$ cat src/rtl/level_frame_ctrl.sv
// level_frame_ctrl
// Parses 4-byte level frames (sync, channel, level, check) from the UART
// receiver byte stream. It updates the left/right VU-meter level registers
// only for frames that pass validation. Corrupt, truncated or stalled frames
// are aborted with a one-cycle frame_error pulse.
//
// Ports:
//   clk_board    in   system clock, rising edge
//   reset        in   asynchronous, active-high reset
//   enable       in   low forces IDLE and ignores receiver strobes
//   rx_data[7:0] in   received byte, valid with rx_load
//   rx_load      in   one-cycle strobe, new byte on rx_data
//   rx_error     in   one-cycle strobe, receiver framing error
//   level_left   out  left-channel level register
//   level_right  out  right-channel level register
//   update       out  one-cycle pulse, level register(s) written
//   frame_error  out  one-cycle pulse, frame aborted
//   frame_count  out  accepted-frame count, wraps at 8'hFF
//
// state | meaning
// IDLE  | waiting for sync_byte, stray bytes dropped silently
// CHAN  | sync seen, next byte selects channel (0 left, 1 right, 2 both)
// LEVEL | channel valid, next byte is the level value
// CHECK | next byte must equal chan ^ lvl for the frame to be accepted
module level_frame_ctrl #(
  parameter int unsigned board_freq    = 64,
  parameter int unsigned baud_rate     = 1,
  parameter logic [7:0]  sync_byte     = 8'hA5,
  parameter int unsigned timeout_bytes = 4
) (
  input  logic       clk_board,
  input  logic       reset,
  input  logic       enable,
  input  logic [7:0] rx_data,
  input  logic       rx_load,
  input  logic       rx_error,
  output logic [7:0] level_left,
  output logic [7:0] level_right,
  output logic       update,
  output logic       frame_error,
  output logic [7:0] frame_count
);

  // Computed in 64 bits so realistic clock rates do not overflow.
  localparam longint unsigned TIMEOUT_CYCLES =
    (64'(timeout_bytes) * 64'd10 * 64'(board_freq)) / 64'(baud_rate);
  localparam int CNT_W = (TIMEOUT_CYCLES > 2) ? $clog2(TIMEOUT_CYCLES) : 1;
  localparam logic [CNT_W-1:0] CNT_LAST = CNT_W'(TIMEOUT_CYCLES - 1);

  typedef enum logic [1:0] {IDLE, CHAN, LEVEL, CHECK} state_t;

  state_t           state_q, state_d;
  logic [CNT_W-1:0] cnt_q, cnt_d;
  logic [7:0]       chan_q, chan_d;
  logic [7:0]       lvl_q, lvl_d;
  logic [7:0]       left_d, right_d, count_d;
  logic             update_d, err_d;
  logic             timeout;

  always_ff @(posedge clk_board or posedge reset) begin
    if (reset) begin
      state_q     <= IDLE;
      cnt_q       <= '0;
      chan_q      <= 8'h00;
      lvl_q       <= 8'h00;
      level_left  <= 8'h00;
      level_right <= 8'h00;
      frame_count <= 8'h00;
      update      <= 1'b0;
      frame_error <= 1'b0;
    end else begin
      state_q     <= state_d;
      cnt_q       <= cnt_d;
      chan_q      <= chan_d;
      lvl_q       <= lvl_d;
      level_left  <= left_d;
      level_right <= right_d;
      frame_count <= count_d;
      update      <= update_d;
      frame_error <= err_d;
    end
  end

  assign timeout = (cnt_q == CNT_LAST);

  always_comb begin
    state_d  = state_q;
    chan_d   = chan_q;
    lvl_d    = lvl_q;
    left_d   = level_left;
    right_d  = level_right;
    count_d  = frame_count;
    update_d = 1'b0;
    err_d    = 1'b0;

    // Priority: enable, receiver error, byte load, then timeout. A load on
    // the timeout cycle therefore keeps the frame alive.
    if (!enable) begin
      state_d = IDLE;
    end else if (rx_error && (state_q != IDLE)) begin
      state_d = IDLE;
      err_d   = 1'b1;
    end else if (rx_load) begin
      case (state_q)
        IDLE: begin
          if (rx_data == sync_byte) state_d = CHAN;
        end
        CHAN: begin
          chan_d = rx_data;
          if (rx_data <= 8'h02) begin
            state_d = LEVEL;
          end else begin
            state_d = IDLE;
            err_d   = 1'b1;
          end
        end
        LEVEL: begin
          lvl_d   = rx_data;
          state_d = CHECK;
        end
        CHECK: begin
          state_d = IDLE;
          if (rx_data == (chan_q ^ lvl_q)) begin
            update_d = 1'b1;
            count_d  = frame_count + 8'd1;
            if (chan_q != 8'h01) left_d  = lvl_q;
            if (chan_q != 8'h00) right_d = lvl_q;
          end else begin
            err_d = 1'b1;
          end
        end
        default: state_d = IDLE;
      endcase
    end else if ((state_q != IDLE) && timeout) begin
      state_d = IDLE;
      err_d   = 1'b1;
    end

    // Any byte restarts the inter-byte window; IDLE parks the counter at 0.
    if ((state_d == IDLE) || rx_load) begin
      cnt_d = '0;
    end else begin
      cnt_d = cnt_q + CNT_W'(1);
    end
  end

endmodule
$ cat config.mk
export PLATFORM = ihp-sg13g2
export DESIGN_NAME = level_frame_ctrl
export DESIGN_NICKNAME = d
export VERILOG_FILES = /design/src/rtl/level_frame_ctrl.sv
export SDC_FILE = /design/constraint.sdc
export NUM_CORES = 1
export LEC_CHECK = 0
export ABC_AREA = 0
export BUFFER_PORTS_ARGS = -buffer_cell sg13g2_buf_4
export CORE_ASPECT_RATIO = 1.75
export CORE_MARGIN = 25
export CORE_UTILIZATION = 55
export CTS_BUF_LIST = sg13g2_buf_16
export DETAILED_ROUTE_END_ITERATION = 8
export GPL_ROUTABILITY_DRIVEN = 0
export PLACE_DENSITY = 0.88
export SLEW_MARGIN = 40
export SYNTH_ARGS = -nofsm -noshare
export SYNTH_HDL_FRONTEND = slang
export SYNTH_SLANG_ARGS = --single-unit
export TNS_END_PERCENT = 30
$ cat constraint.sdc
create_clock -name clk_board -period 1.68 [get_ports clk_board]
set_clock_uncertainty 0.1 [all_clocks]
set_input_delay 0.252 -clock clk_board [delete_from_list [all_inputs] [get_ports clk_board]]
set_output_delay 0.252 -clock clk_board [all_outputs]
set_load 0.01 [all_outputs]
$ cat ihp-sg13g2_excerpts/config.mk
# Excerpt of ihp-sg13g2/config.mk
# A value set with ?= is a default, which the design's own settings replace.
export DONT_USE_CELLS += \
sg13g2_lgcp_1 \
sg13g2_sighold \
sg13g2_slgcp_1 \
sg13g2_dfrbp_2
export IO_PLACER_V ?= Metal2
export IO_PLACER_H ?= Metal3
export CORE_MARGIN ?= 17.5
export PLACE_DENSITY ?= 0.65
export MIN_ROUTING_LAYER    ?= Metal2
export MAX_ROUTING_LAYER    ?= Metal5
$ cat ihp-sg13g2_excerpts/tech.lef
# Excerpt of ihp-sg13g2/lef/sg13g2_tech.lef
LAYER Metal2
  TYPE ROUTING ;
  DIRECTION VERTICAL ;
  PITCH 0.48 ;
  WIDTH 0.20 ;
END Metal2
LAYER Metal3
  TYPE ROUTING ;
  DIRECTION HORIZONTAL ;
  PITCH 0.42 ;
  WIDTH 0.20 ;
END Metal3
LAYER Metal4
  TYPE ROUTING ;
  DIRECTION VERTICAL ;
  PITCH 0.48 ;
  WIDTH 0.20 ;
END Metal4
LAYER Metal5
  TYPE ROUTING ;
  DIRECTION HORIZONTAL ;
  PITCH 0.42 ;
  WIDTH 0.20 ;
END Metal5
# Excerpt of ihp-sg13g2/lef/sg13g2_stdcell.lef
SITE CoreSite
  CLASS CORE ;
  SIZE 0.48 BY 3.78 ;
END CoreSite
$ cat ihp-sg13g2_excerpts/setRC.tcl
# Excerpt of ihp-sg13g2/setRC.tcl
# Resistance in kohm and capacitance in pF, per um of wire. Final timing uses extracted values instead.
set_layer_rc -layer Metal2 -resistance 2.53519E-03 -capacitance 1.69121E-04
set_layer_rc -layer Metal3 -resistance 1.54329E-03 -capacitance 1.82832E-04
set_layer_rc -layer Metal4 -resistance 6.31424E-04 -capacitance 1.66454E-04
set_layer_rc -layer Metal5 -resistance 6.84051E-04 -capacitance 8.57431E-05
set_wire_rc -signal -resistance 2.07259E-03 -capacitance 1.73072E-04
set_wire_rc -clock -resistance 2.48603E-03 -capacitance 1.44812E-04
$ cat ihp-sg13g2_excerpts/cells.lib
/* Excerpt of the cell library that the flow read, with its values unchanged. It holds, for a
   selection of cell families, the type with the most total area after synthesis of run 1. It also
   covers part of the worst setup path after synthesis of run 1. Delay tables are given for some
   arcs of that path, cut to the rows and columns near its slews and loads. Of an arc's conditions,
   only those that set its delay on the path are kept. The other tables are samples, cut to their
   first index points. Everything else is left out. */
/* ihp-sg13g2/lib/sg13g2_stdcell_typ_1p20V_25C.lib */
library (sg13g2_stdcell_typ_1p20V_25C) {
  delay_model : table_lookup;
  capacitive_load_unit (1,pf);
  leakage_power_unit : "1pW";
  time_unit : "1ns";
  voltage_unit : "1V";
  nom_temperature : 25;
  nom_voltage : 1.2;
  operating_conditions (sg13g2_stdcell_typ_1p20V_25C) {
    process : 1;
    temperature : 25;
    voltage : 1.2;
  }
  lu_table_template (TIMING_DELAY_7x7ds1) {
    variable_1 : input_net_transition;
    variable_2 : total_output_net_capacitance;
  }
  power_lut_template (passive_POWER_7x1ds1) {
    variable_1 : input_transition_time;
  }
  cell (sg13g2_buf_4) {
    area : 14.5152;
    pin (X) {
      direction : "output";
      function : "A";
      timing () {
        related_pin : "A";
        timing_sense : positive_unate;
        timing_type : combinational;
        cell_fall (TIMING_DELAY_7x7ds1) {
          index_1 ("0.0186, 0.0966, 0.174");
          index_2 ("0.001, 0.0936");
          values ( \
            "0.0624446, 0.126646", \
            "0.0998451, 0.165055", \
            "0.124525, 0.191821" \
          );
        }
      }
    }
    pin (A) {
      direction : "input";
      capacitance : 0.00370215;
    }
  }
  cell (sg13g2_dfrbpq_1) {
    area : 48.9888;
    cell_leakage_power : 510.516;
    pin (Q) {
      direction : "output";
      function : "IQ";
    }
    pin (CLK) {
      direction : "input";
      capacitance : 0.00276968;
      internal_power () {
        rise_power (passive_POWER_7x1ds1) {
          index_1 ("0.0186, 0.0966, 0.174");
          values ( \
            "0.0110468, 0.0106605, 0.0106869" \
          );
        }
      }
    }
    pin (D) {
      direction : "input";
      capacitance : 0.00141962;
    }
    pin (RESET_B) {
      direction : "input";
      capacitance : 0.00508666;
    }
    ff (IQ,IQN) {
      clear : "RESET_B'";
      clocked_on : "CLK";
      next_state : "D";
    }
  }
  cell (sg13g2_mux2_1) {
    area : 18.144;
    cell_leakage_power : 246.339;
    pin (X) {
      direction : "output";
      function : "(!S*A0)+(S*A1)";
      timing () {
        related_pin : "S";
        timing_sense : negative_unate;
        timing_type : combinational;
        when : "(A0 * !A1)";
        cell_fall (TIMING_DELAY_7x7ds1) {
          index_1 ("0.0186, 0.0966");
          index_2 ("0.001, 0.0234");
          values ( \
            "0.138607, 0.204684", \
            "0.171992, 0.237997" \
          );
        }
      }
    }
    pin (A0) {
      direction : "input";
      capacitance : 0.00278055;
    }
    pin (A1) {
      direction : "input";
      capacitance : 0.00288461;
    }
    pin (S) {
      direction : "input";
      capacitance : 0.00505031;
    }
  }
  cell (sg13g2_nand3_1) {
    area : 9.072;
    pin (Y) {
      direction : "output";
      function : "!(A*B*C)";
      timing () {
        related_pin : "B";
        timing_sense : negative_unate;
        timing_type : combinational;
        cell_fall (TIMING_DELAY_7x7ds1) {
          index_1 ("0.0186, 0.0966, 0.174");
          index_2 ("0.001, 0.0234");
          values ( \
            "0.0533148, 0.188643", \
            "0.0793009, 0.223065", \
            "0.0964369, 0.254611" \
          );
        }
      }
    }
    pin (A) {
      direction : "input";
      capacitance : 0.00287977;
    }
    pin (B) {
      direction : "input";
      capacitance : 0.00300949;
    }
    pin (C) {
      direction : "input";
      capacitance : 0.00297917;
    }
  }
  cell (sg13g2_nor4_2) {
    area : 21.7728;
    pin (Y) {
      direction : "output";
      function : "!(A+B+C+D)";
      timing () {
        related_pin : "A";
        timing_sense : negative_unate;
        timing_type : combinational;
        cell_rise (TIMING_DELAY_7x7ds1) {
          index_1 ("0.0186, 0.0966, 0.174");
          index_2 ("0.001, 0.0468, 0.078");
          values ( \
            "0.111204, 0.386114, 0.570494", \
            "0.13666, 0.41212, 0.597162", \
            "0.153314, 0.431654, 0.616906" \
          );
        }
      }
    }
    pin (A) {
      direction : "input";
      capacitance : 0.00575888;
    }
    pin (B) {
      direction : "input";
      capacitance : 0.00571716;
    }
    pin (C) {
      direction : "input";
      capacitance : 0.00567206;
    }
    pin (D) {
      direction : "input";
      capacitance : 0.00553397;
    }
  }
  cell (sg13g2_xnor2_1) {
    area : 14.5152;
    cell_leakage_power : 194.767;
    pin (Y) {
      direction : "output";
      function : "!(A^B)";
      timing () {
        related_pin : "A";
        timing_sense : positive_unate;
        timing_type : combinational;
        when : "B";
        cell_rise (TIMING_DELAY_7x7ds1) {
          index_1 ("0.0186, 0.0966");
          index_2 ("0.001, 0.0234");
          values ( \
            "0.0729248, 0.140903", \
            "0.10391, 0.172873" \
          );
        }
      }
    }
    pin (A) {
      direction : "input";
      capacitance : 0.00562179;
    }
    pin (B) {
      direction : "input";
      capacitance : 0.00508831;
    }
  }
}
# [Cells and area after synthesis of run 1, for the excerpt's cell types]
[synth_cells_by_type] cell_type="dfrbpq_1" count=56 area_um2=2743.4
[synth_cells_by_type] cell_type="mux2_1" count=30 area_um2=544.3
[synth_cells_by_type] cell_type="xnor2_1" count=26 area_um2=377.4
[synth_cells_by_type] cell_type="nand3_1" count=9 area_um2=81.6
[synth_cells_by_type] cell_type="nor4_2" count=2 area_um2=43.5
[synth_cells_by_type] cell_type="buf_4" count=1 area_um2=14.5
[synth_cells_by_type] cell_type="other types (25)" count=89 area_um2=919.9
[synth_cells_by_type] cell_type="total" count=213 area_um2=4724.7

# [Cell delays on the worst setup path before layout of run 1]
# No wires, ideal clock.
[synth_launch] path_type="input to register" port_arrival_ns=0.2520
[synth_path_arcs] cell_type="xnor2_1" pins="A to Y" edge_in_out="rise to rise" in_slew_ns=0.0000 load_pF=0.0051 arc_delay_ns=0.0779 t_out_ns=0.3299
[synth_path_arcs] cell_type="mux2_1" pins="S to X" edge_in_out="rise to fall" in_slew_ns=0.0772 load_pF=0.0058 arc_delay_ns=0.1779 t_out_ns=0.5078
[synth_path_arcs] cell_type="nor4_2" pins="A to Y" edge_in_out="fall to rise" in_slew_ns=0.0434 load_pF=0.0118 arc_delay_ns=0.1843 t_out_ns=0.6921
[synth_path_arcs] cell_type="buf_8" pins="A to X" edge_in_out="rise to rise" in_slew_ns=0.1622 load_pF=0.0303 arc_delay_ns=0.1264 t_out_ns=0.8186
[synth_path_arcs] cell_type="nand3_1" pins="B to Y" edge_in_out="rise to fall" in_slew_ns=0.0350 load_pF=0.0036 arc_delay_ns=0.0744 t_out_ns=0.8930
[synth_path_arcs] cell_type="buf_4" pins="A to X" edge_in_out="fall to fall" in_slew_ns=0.0578 load_pF=0.0400 arc_delay_ns=0.1085 t_out_ns=1.0014
[synth_path_arcs] cell_type="mux2_1" pins="S to X" edge_in_out="fall to rise" in_slew_ns=0.0457 load_pF=0.0014 arc_delay_ns=0.1284 t_out_ns=1.1299
[synth_capture] t_arrival_ns=1.1299 required_time_ns=1.4618 setup_slack_ns=0.3319

==> results.yml, run 1 <==
yosys:
  synth_cell_type_count: 31
  ys.flop_type: "dfrbpq_1"
  synthSimpleGateAreaFrac: 0.137
  synth_comb_area_leader: "simple AND/OR/NAND/NOR gates"
  syn_inst: 213
  yosysMostFrequentCell: "dfrbpq_1"
  yosys_warnings: 1
  syn_avg_cell_area_um2: 22.2
  synth.area.top_cells: "dfrbpq_1, mux2_1, xnor2_1, xor2_1, nor2_1"
  synth_compound_area_frac: 0.0242
  syn_area_mm2: 0.00472
  syn_nets: 226
  yosys.area.top_type_share: 0.581
  synth_top_area_cell: "dfrbpq_1"
  ys_top_cells_by_count: "dfrbpq_1, mux2_1, xnor2_1"
  ys_seq_area_frac: 0.581
  synthXorXnorAreaFrac: 0.104
  synth_mux_area_frac: 0.124
  ys_seq_elements: 56
final_layout:
  nets: 286
  post-route-util: 0.679
  area_delta_synth_final_pct: 21.0
  n_antenna_cell: 0
  final_area_mm2: 0.00572
  drive_gt1_frac: 0.210
worst_setup_path:
  crit_slowest_cell: "nor4_2"
  worstSetupEndpointType: "flip-flop"
  reg2reg_from: "chan_q[7]"
  cpPeakStageDelay_ps: 220
  crit_buf_inv: 1
  crit_chain: "xnor2_1, mux2_1, nor4_2, buf_1, and3_1, xor2_1"
  cp-start-kind: "flip-flop"
  worstRegToRegCells: 6
  criticalPathCategory: "reg -> reg"
  crit_fanout: 8
  r2r-end: "frame_count[0]"
  cp.arrival_ps: 1380
  cp.required_ps: 1620
  path_delay_family: "simple AND/OR/NAND/NOR gates"
  r2r_setup_slack_ps: 240
placement:
  place_area_mm2: 0.00531
  hpwl_mm: 5.84
  io_buffer_count: 38
sta:
  hold_viol: 0
  rsz0062_at_grt: "false"
  setup_viol: 0
  drv_fanout: 0
  setup_tns_ps: 0
  relSlewSlack: 0.893
  drv_slew: 0
  worstMarginPinSlew_ps: 269
  fmax_ghz: 0.694
  min_period_ps: 1440
  fin_crit_sh: 0.858
clock_network:
  ctsResizeCount: 0
  ctsHoldBuffers: 0
  htreeDepth: 3
  cts_tree: "done"
  cts_setup_buffers: 0
  cts_buffers: 9
  clk_latency_ps: 160
  clockBufferDepth: 2
  cts.sinks: 56
  path_clk_slew_ps: 20
  cts_root_buf: "buf_16"
drt:
  firstDrtPassIters: 4
  vias_per_cell: 6.26
  ant_nets: 0
  drc: 0
  wl_mm: 7.37
  vias: 1696
  drt-initial-drc-count: 80
  wl_per_cell_um: 27.2
power_and_ir_drop:
  p_int_uw: 2630
  switchingPower_uw: 397
  switching_share: 0.131
  power_frac_comb: 0.026
  peakVddDrop_mv: 8.95
  cellLeakagePower_uw: 0.215
  powerDensity_mw_per_mm2: 528
  clkPwrFrac: 0.373
  seqPwrFrac: 0.601
floorplanning:
  core_area_mm2: 0.00842
  rows: 32
  taps: 0
  io-pin-count: 39
  die_h_um: 173
  dieWidth_um: 120
  start_util: 0.561
  dieArea_mm2: 0.0207
global_routing:
  grt_pass1_vias: 1725
  overflow: 0
  grt_max_degree: 9
  grt_antenna_before_repair: 0
  grt_pass1_wl_mm: 11.9
  grtUsageTotal: 0.0538
hold_path:
  hold_start: "enable"
  min_to: "frame_error"
  whs_path_depth: 3
  hold_class: "in -> reg"
job:
  max_cap_viol_count: 0
status:
  status: "finished, final reports clean"
[routing by layer]
layer	share of wire	routed length, um	vias to the layer above	global-route usage
Metal1	-	-	900	-
Metal2	0.60	4410	752	0.159
Metal3	0.37	2690	44	0.0668
Metal4	0.035	258	0	0.00163
Metal5	0	0	-	0
[power by group through the flow]
stage	sequential (uW)	clock, uW	combinational (uW)
finish	1820	1130	77.5
global route	1820	1190	85.7
CTS	1820	1150	78.5
detailed placement	1830	0	77.5
global placement	1830	0	75.9
floorplan	1830	0	40.0
[per-stage QoR]
stage	total power, uW	worst slack [ps]	instances	hold WS [ps]
after detailed placement	1910	145	262	186
after CTS	3040	257	271	156
after global placement	1910	201	262	176
after floorplan	1870	139	213	181
after global routing	3090	186	271	144
final	3020	238	271	159
[worst max-delay path by stage]
stage / cells after the start / startpoint / slack [ps] / end
floorplan: 1 / reset / 140 / chan_q[0]
global placement: 7 / rx_data[7] / 200 / frame_count[1]
detailed placement: 7 / rx_data[7] / 140 / frame_count[0]
CTS: 6 / chan_q[7] / 260 / frame_count[0]
global route: 6 / chan_q[7] / 190 / frame_count[5]
finish: 6 / chan_q[7] / 240 / frame_count[0]
[cell type report]
type                            count  area [um2]
Clock buffer                        9         408
Fill cell                         369        2700
Inverter                            6        32.7
Multi-Input combinational cell    144        1840
Sequential cell                    56        2740
Timing Repair Buffer               56         695
[kinds of logic after synthesis]
group / after synthesis
DFF: 56
and+or+nand+nor: 67
xor gates and xnor gates: 34
AOI/OAI and AO/OA: 11
muxes: 32
buffers and inverters: 13
[registers in the layout (all words and copies together), names as in the netlist]
| register | count |
|---|---|
| level_left | 8 |
| frame_error | 1 |
| lvl_q | 8 |
| level_right | 8 |
| state_q | 2 |
| cnt_q | 12 |
| chan_q | 8 |
| update | 1 |
| frame_count | 8 |
[layout by cell type, fill, tap and decap left out, drive strengths merged, types with 5 or more instances in the layout]
cell / count
buf: 65
dfrbpq: 56
mux2: 32
xnor2: 26
nor2: 16
nand2: 11
nand3: 9
nand4: 8
xor2: 8
inv: 6
and2: 5
nor4: 5
[worst register-to-register path, stage by stage (launching register included)]
cell and delay, ps:
dfrbpq_1 210, xnor2_1 110, mux2_1 190, nor4_2 220, buf_1 210, and3_1 180
xor2_1 100
(Power assumes the default switching activity.)
==> run 2: changes to the inputs <==
--- a/config.mk
+++ b/config.mk
@@ -7,7 +7,6 @@
 export LEC_CHECK = 0
 export ABC_AREA = 0
 export BUFFER_PORTS_ARGS = -buffer_cell sg13g2_buf_4
-export CORE_ASPECT_RATIO = 1.75
 export CORE_MARGIN = 25
 export CORE_UTILIZATION = 55
 export CTS_BUF_LIST = sg13g2_buf_16
==> run 2 against run 1 <==
Compared with the run above:
- worst hold slack got worse by 15 ps
- cell count down 0.37%
- combinational power increased by 2%
- largest cell class unchanged
- worst setup slack improved by 21 ps
- sequential share of layout area stayed put
- maximum frequency increased by 1.5%
- critical path type unchanged
==> results.yml, run 2 (same netlist as run 1, synthesis figures left out) <==
clock_network:
  cts_root_buf: "buf_16"
  cts_buffers: 9
  htreeDepth: 3
  clockBufferDepth: 2
  path_clk_slew_ps: 20
  cts_setup_buffers: 0
  clk_latency_ps: 160
  ctsHoldBuffers: 0
  ctsResizeCount: 0
  cts_tree: "done"
  cts.sinks: 56
sta:
  whs_ps: 143
  setup_tns_ps: 0
  relSlewSlack: 0.891
  worstMarginPinSlew_ps: 273
  hold_viol: 0
  fmax_ghz: 0.704
  setup_viol: 0
  min_period_ps: 1420
  fin_crit_sh: 0.845
  rsz0062_at_grt: "false"
  drv_fanout: 0
  drv_slew: 0
worst_setup_path:
  crit_buf_inv: 1
  cp.arrival_ps: 1360
  reg2reg_from: "cnt_q[0]"
  criticalPathCategory: "reg -> reg"
  cp-start-kind: "flip-flop"
  crit_chain: "and4_1, and2_1, a21oi_1, nand3b_1, buf_1, nor2_1"
  crit_fanout: 8
  cpPeakStageDelay_ps: 250
  r2r_setup_slack_ps: 260
  crit_slowest_cell: "nand3b_1"
  cp.required_ps: 1620
  path_delay_family: "simple AND/OR/NAND/NOR gates"
  worstRegToRegCells: 6
  worstSetupEndpointType: "flip-flop"
  r2r-end: "cnt_q[5]"
placement:
  hpwl_mm: 5.75
  io_buffer_count: 38
  place_area_mm2: 0.00531
floorplanning:
  start_util: 0.565
  dieWidth_um: 143
  io-pin-count: 39
  core_area_mm2: 0.00836
  dieArea_mm2: 0.0204
  taps: 0
  die_h_um: 143
  rows: 24
drt:
  wl_mm: 7.48
  wl_per_cell_um: 27.7
  routedLengthmetal2_mm: 4.32
  vias: 1687
  top_layer_used: "Metal4"
  ant_nets: 0
  drt-initial-drc-count: 107
  wl_metal4_um: 135
  wl_metal3_mm: 3.02
  drc: 0
  vias_per_cell: 6.25
  firstDrtPassIters: 4
final_layout:
  seq_area_mm2: 0.00274
  largest-register: "cnt_q"
  area_delta_synth_final_pct: 21.0
  final_area_mm2: 0.00572
  fillCellCount: 376
  largest_reg_flops: 12
  multiInputGateArea_mm2: 0.00184
  n_antenna_cell: 0
  layout_common_cells: "dfrbpq_1, buf_4, mux2_1, xnor2_1, nor2_1"
  layout_commonest_cell: "dfrbpq_1"
  post-route-util: 0.684
  drive_gt1_frac: 0.207
  nets: 285
global_routing:
  grt_max_degree: 9
  overflow: 0
  grt_antenna_before_repair: 0
  grt_pass1_vias: 1747
  grtUsageTotal: 0.0545
  grt_pass1_wl_mm: 11.7
job:
  max_cap_viol_count: 0
power_and_ir_drop:
  cellLeakagePower_uw: 0.208
  total_power_uw: 3030
  peakVddDrop_mv: 5.60
  powerDensity_mw_per_mm2: 530
status:
  status: "finished, final reports clean"
hold_path:
  whs_path_depth: 3
  hold_start: "enable"
  min_to: "frame_error"
  hold_class: "in -> reg"
-- run 2: final cells by class --
type | count | area share
Clock buffer | 9 | 0.0714
Inverter | 6 | 0.00571
Multi-Input combinational cell | 144 | 0.322
Sequential cell | 56 | 0.480
Timing Repair Buffer | 55 | 0.122
-- run 2: where the power goes --
part	switching (uW)	total (uW)	internal (uW)
Clock	354	1130	778
Sequential	4.56	1820	1810
Combinational	43.4	79.2	35.9
-- run 2: stage by stage --
stage | worst slack [ps] | cells
after global routing | 120 | 270
final | 260 | 270
after CTS | 257 | 270
after global placement | 190 | 261
after floorplan | 139 | 213
after detailed placement | 152 | 261
-- run 2: how the worst max path moves through the flow --
stage                     from        endpoint  slack (ps)  depth (start not counted)
finish                cnt_q[0]        cnt_q[5]         260                          6
floorplan                reset       chan_q[0]         140                          1
global route          cnt_q[0]        cnt_q[6]         120                          6
global placement    rx_data[7]  frame_count[5]         190                          7
CTS                   cnt_q[0]        cnt_q[5]         260                          6
detailed placement  rx_data[7]  frame_count[6]         150                          7
-- run 2: tightest hold or removal path, cell delays in order --
cell and delay [ps]:
buf_4 60, inv_1 30, a221oi_1 30
-- run 2: per-layer routing --
metal / global-route usage / up-vias
Metal3: 0.0784 / 31
Metal1: - / 900
Metal2: 0.148 / 756
Metal5: 0 / -
Metal4: 0 / 0
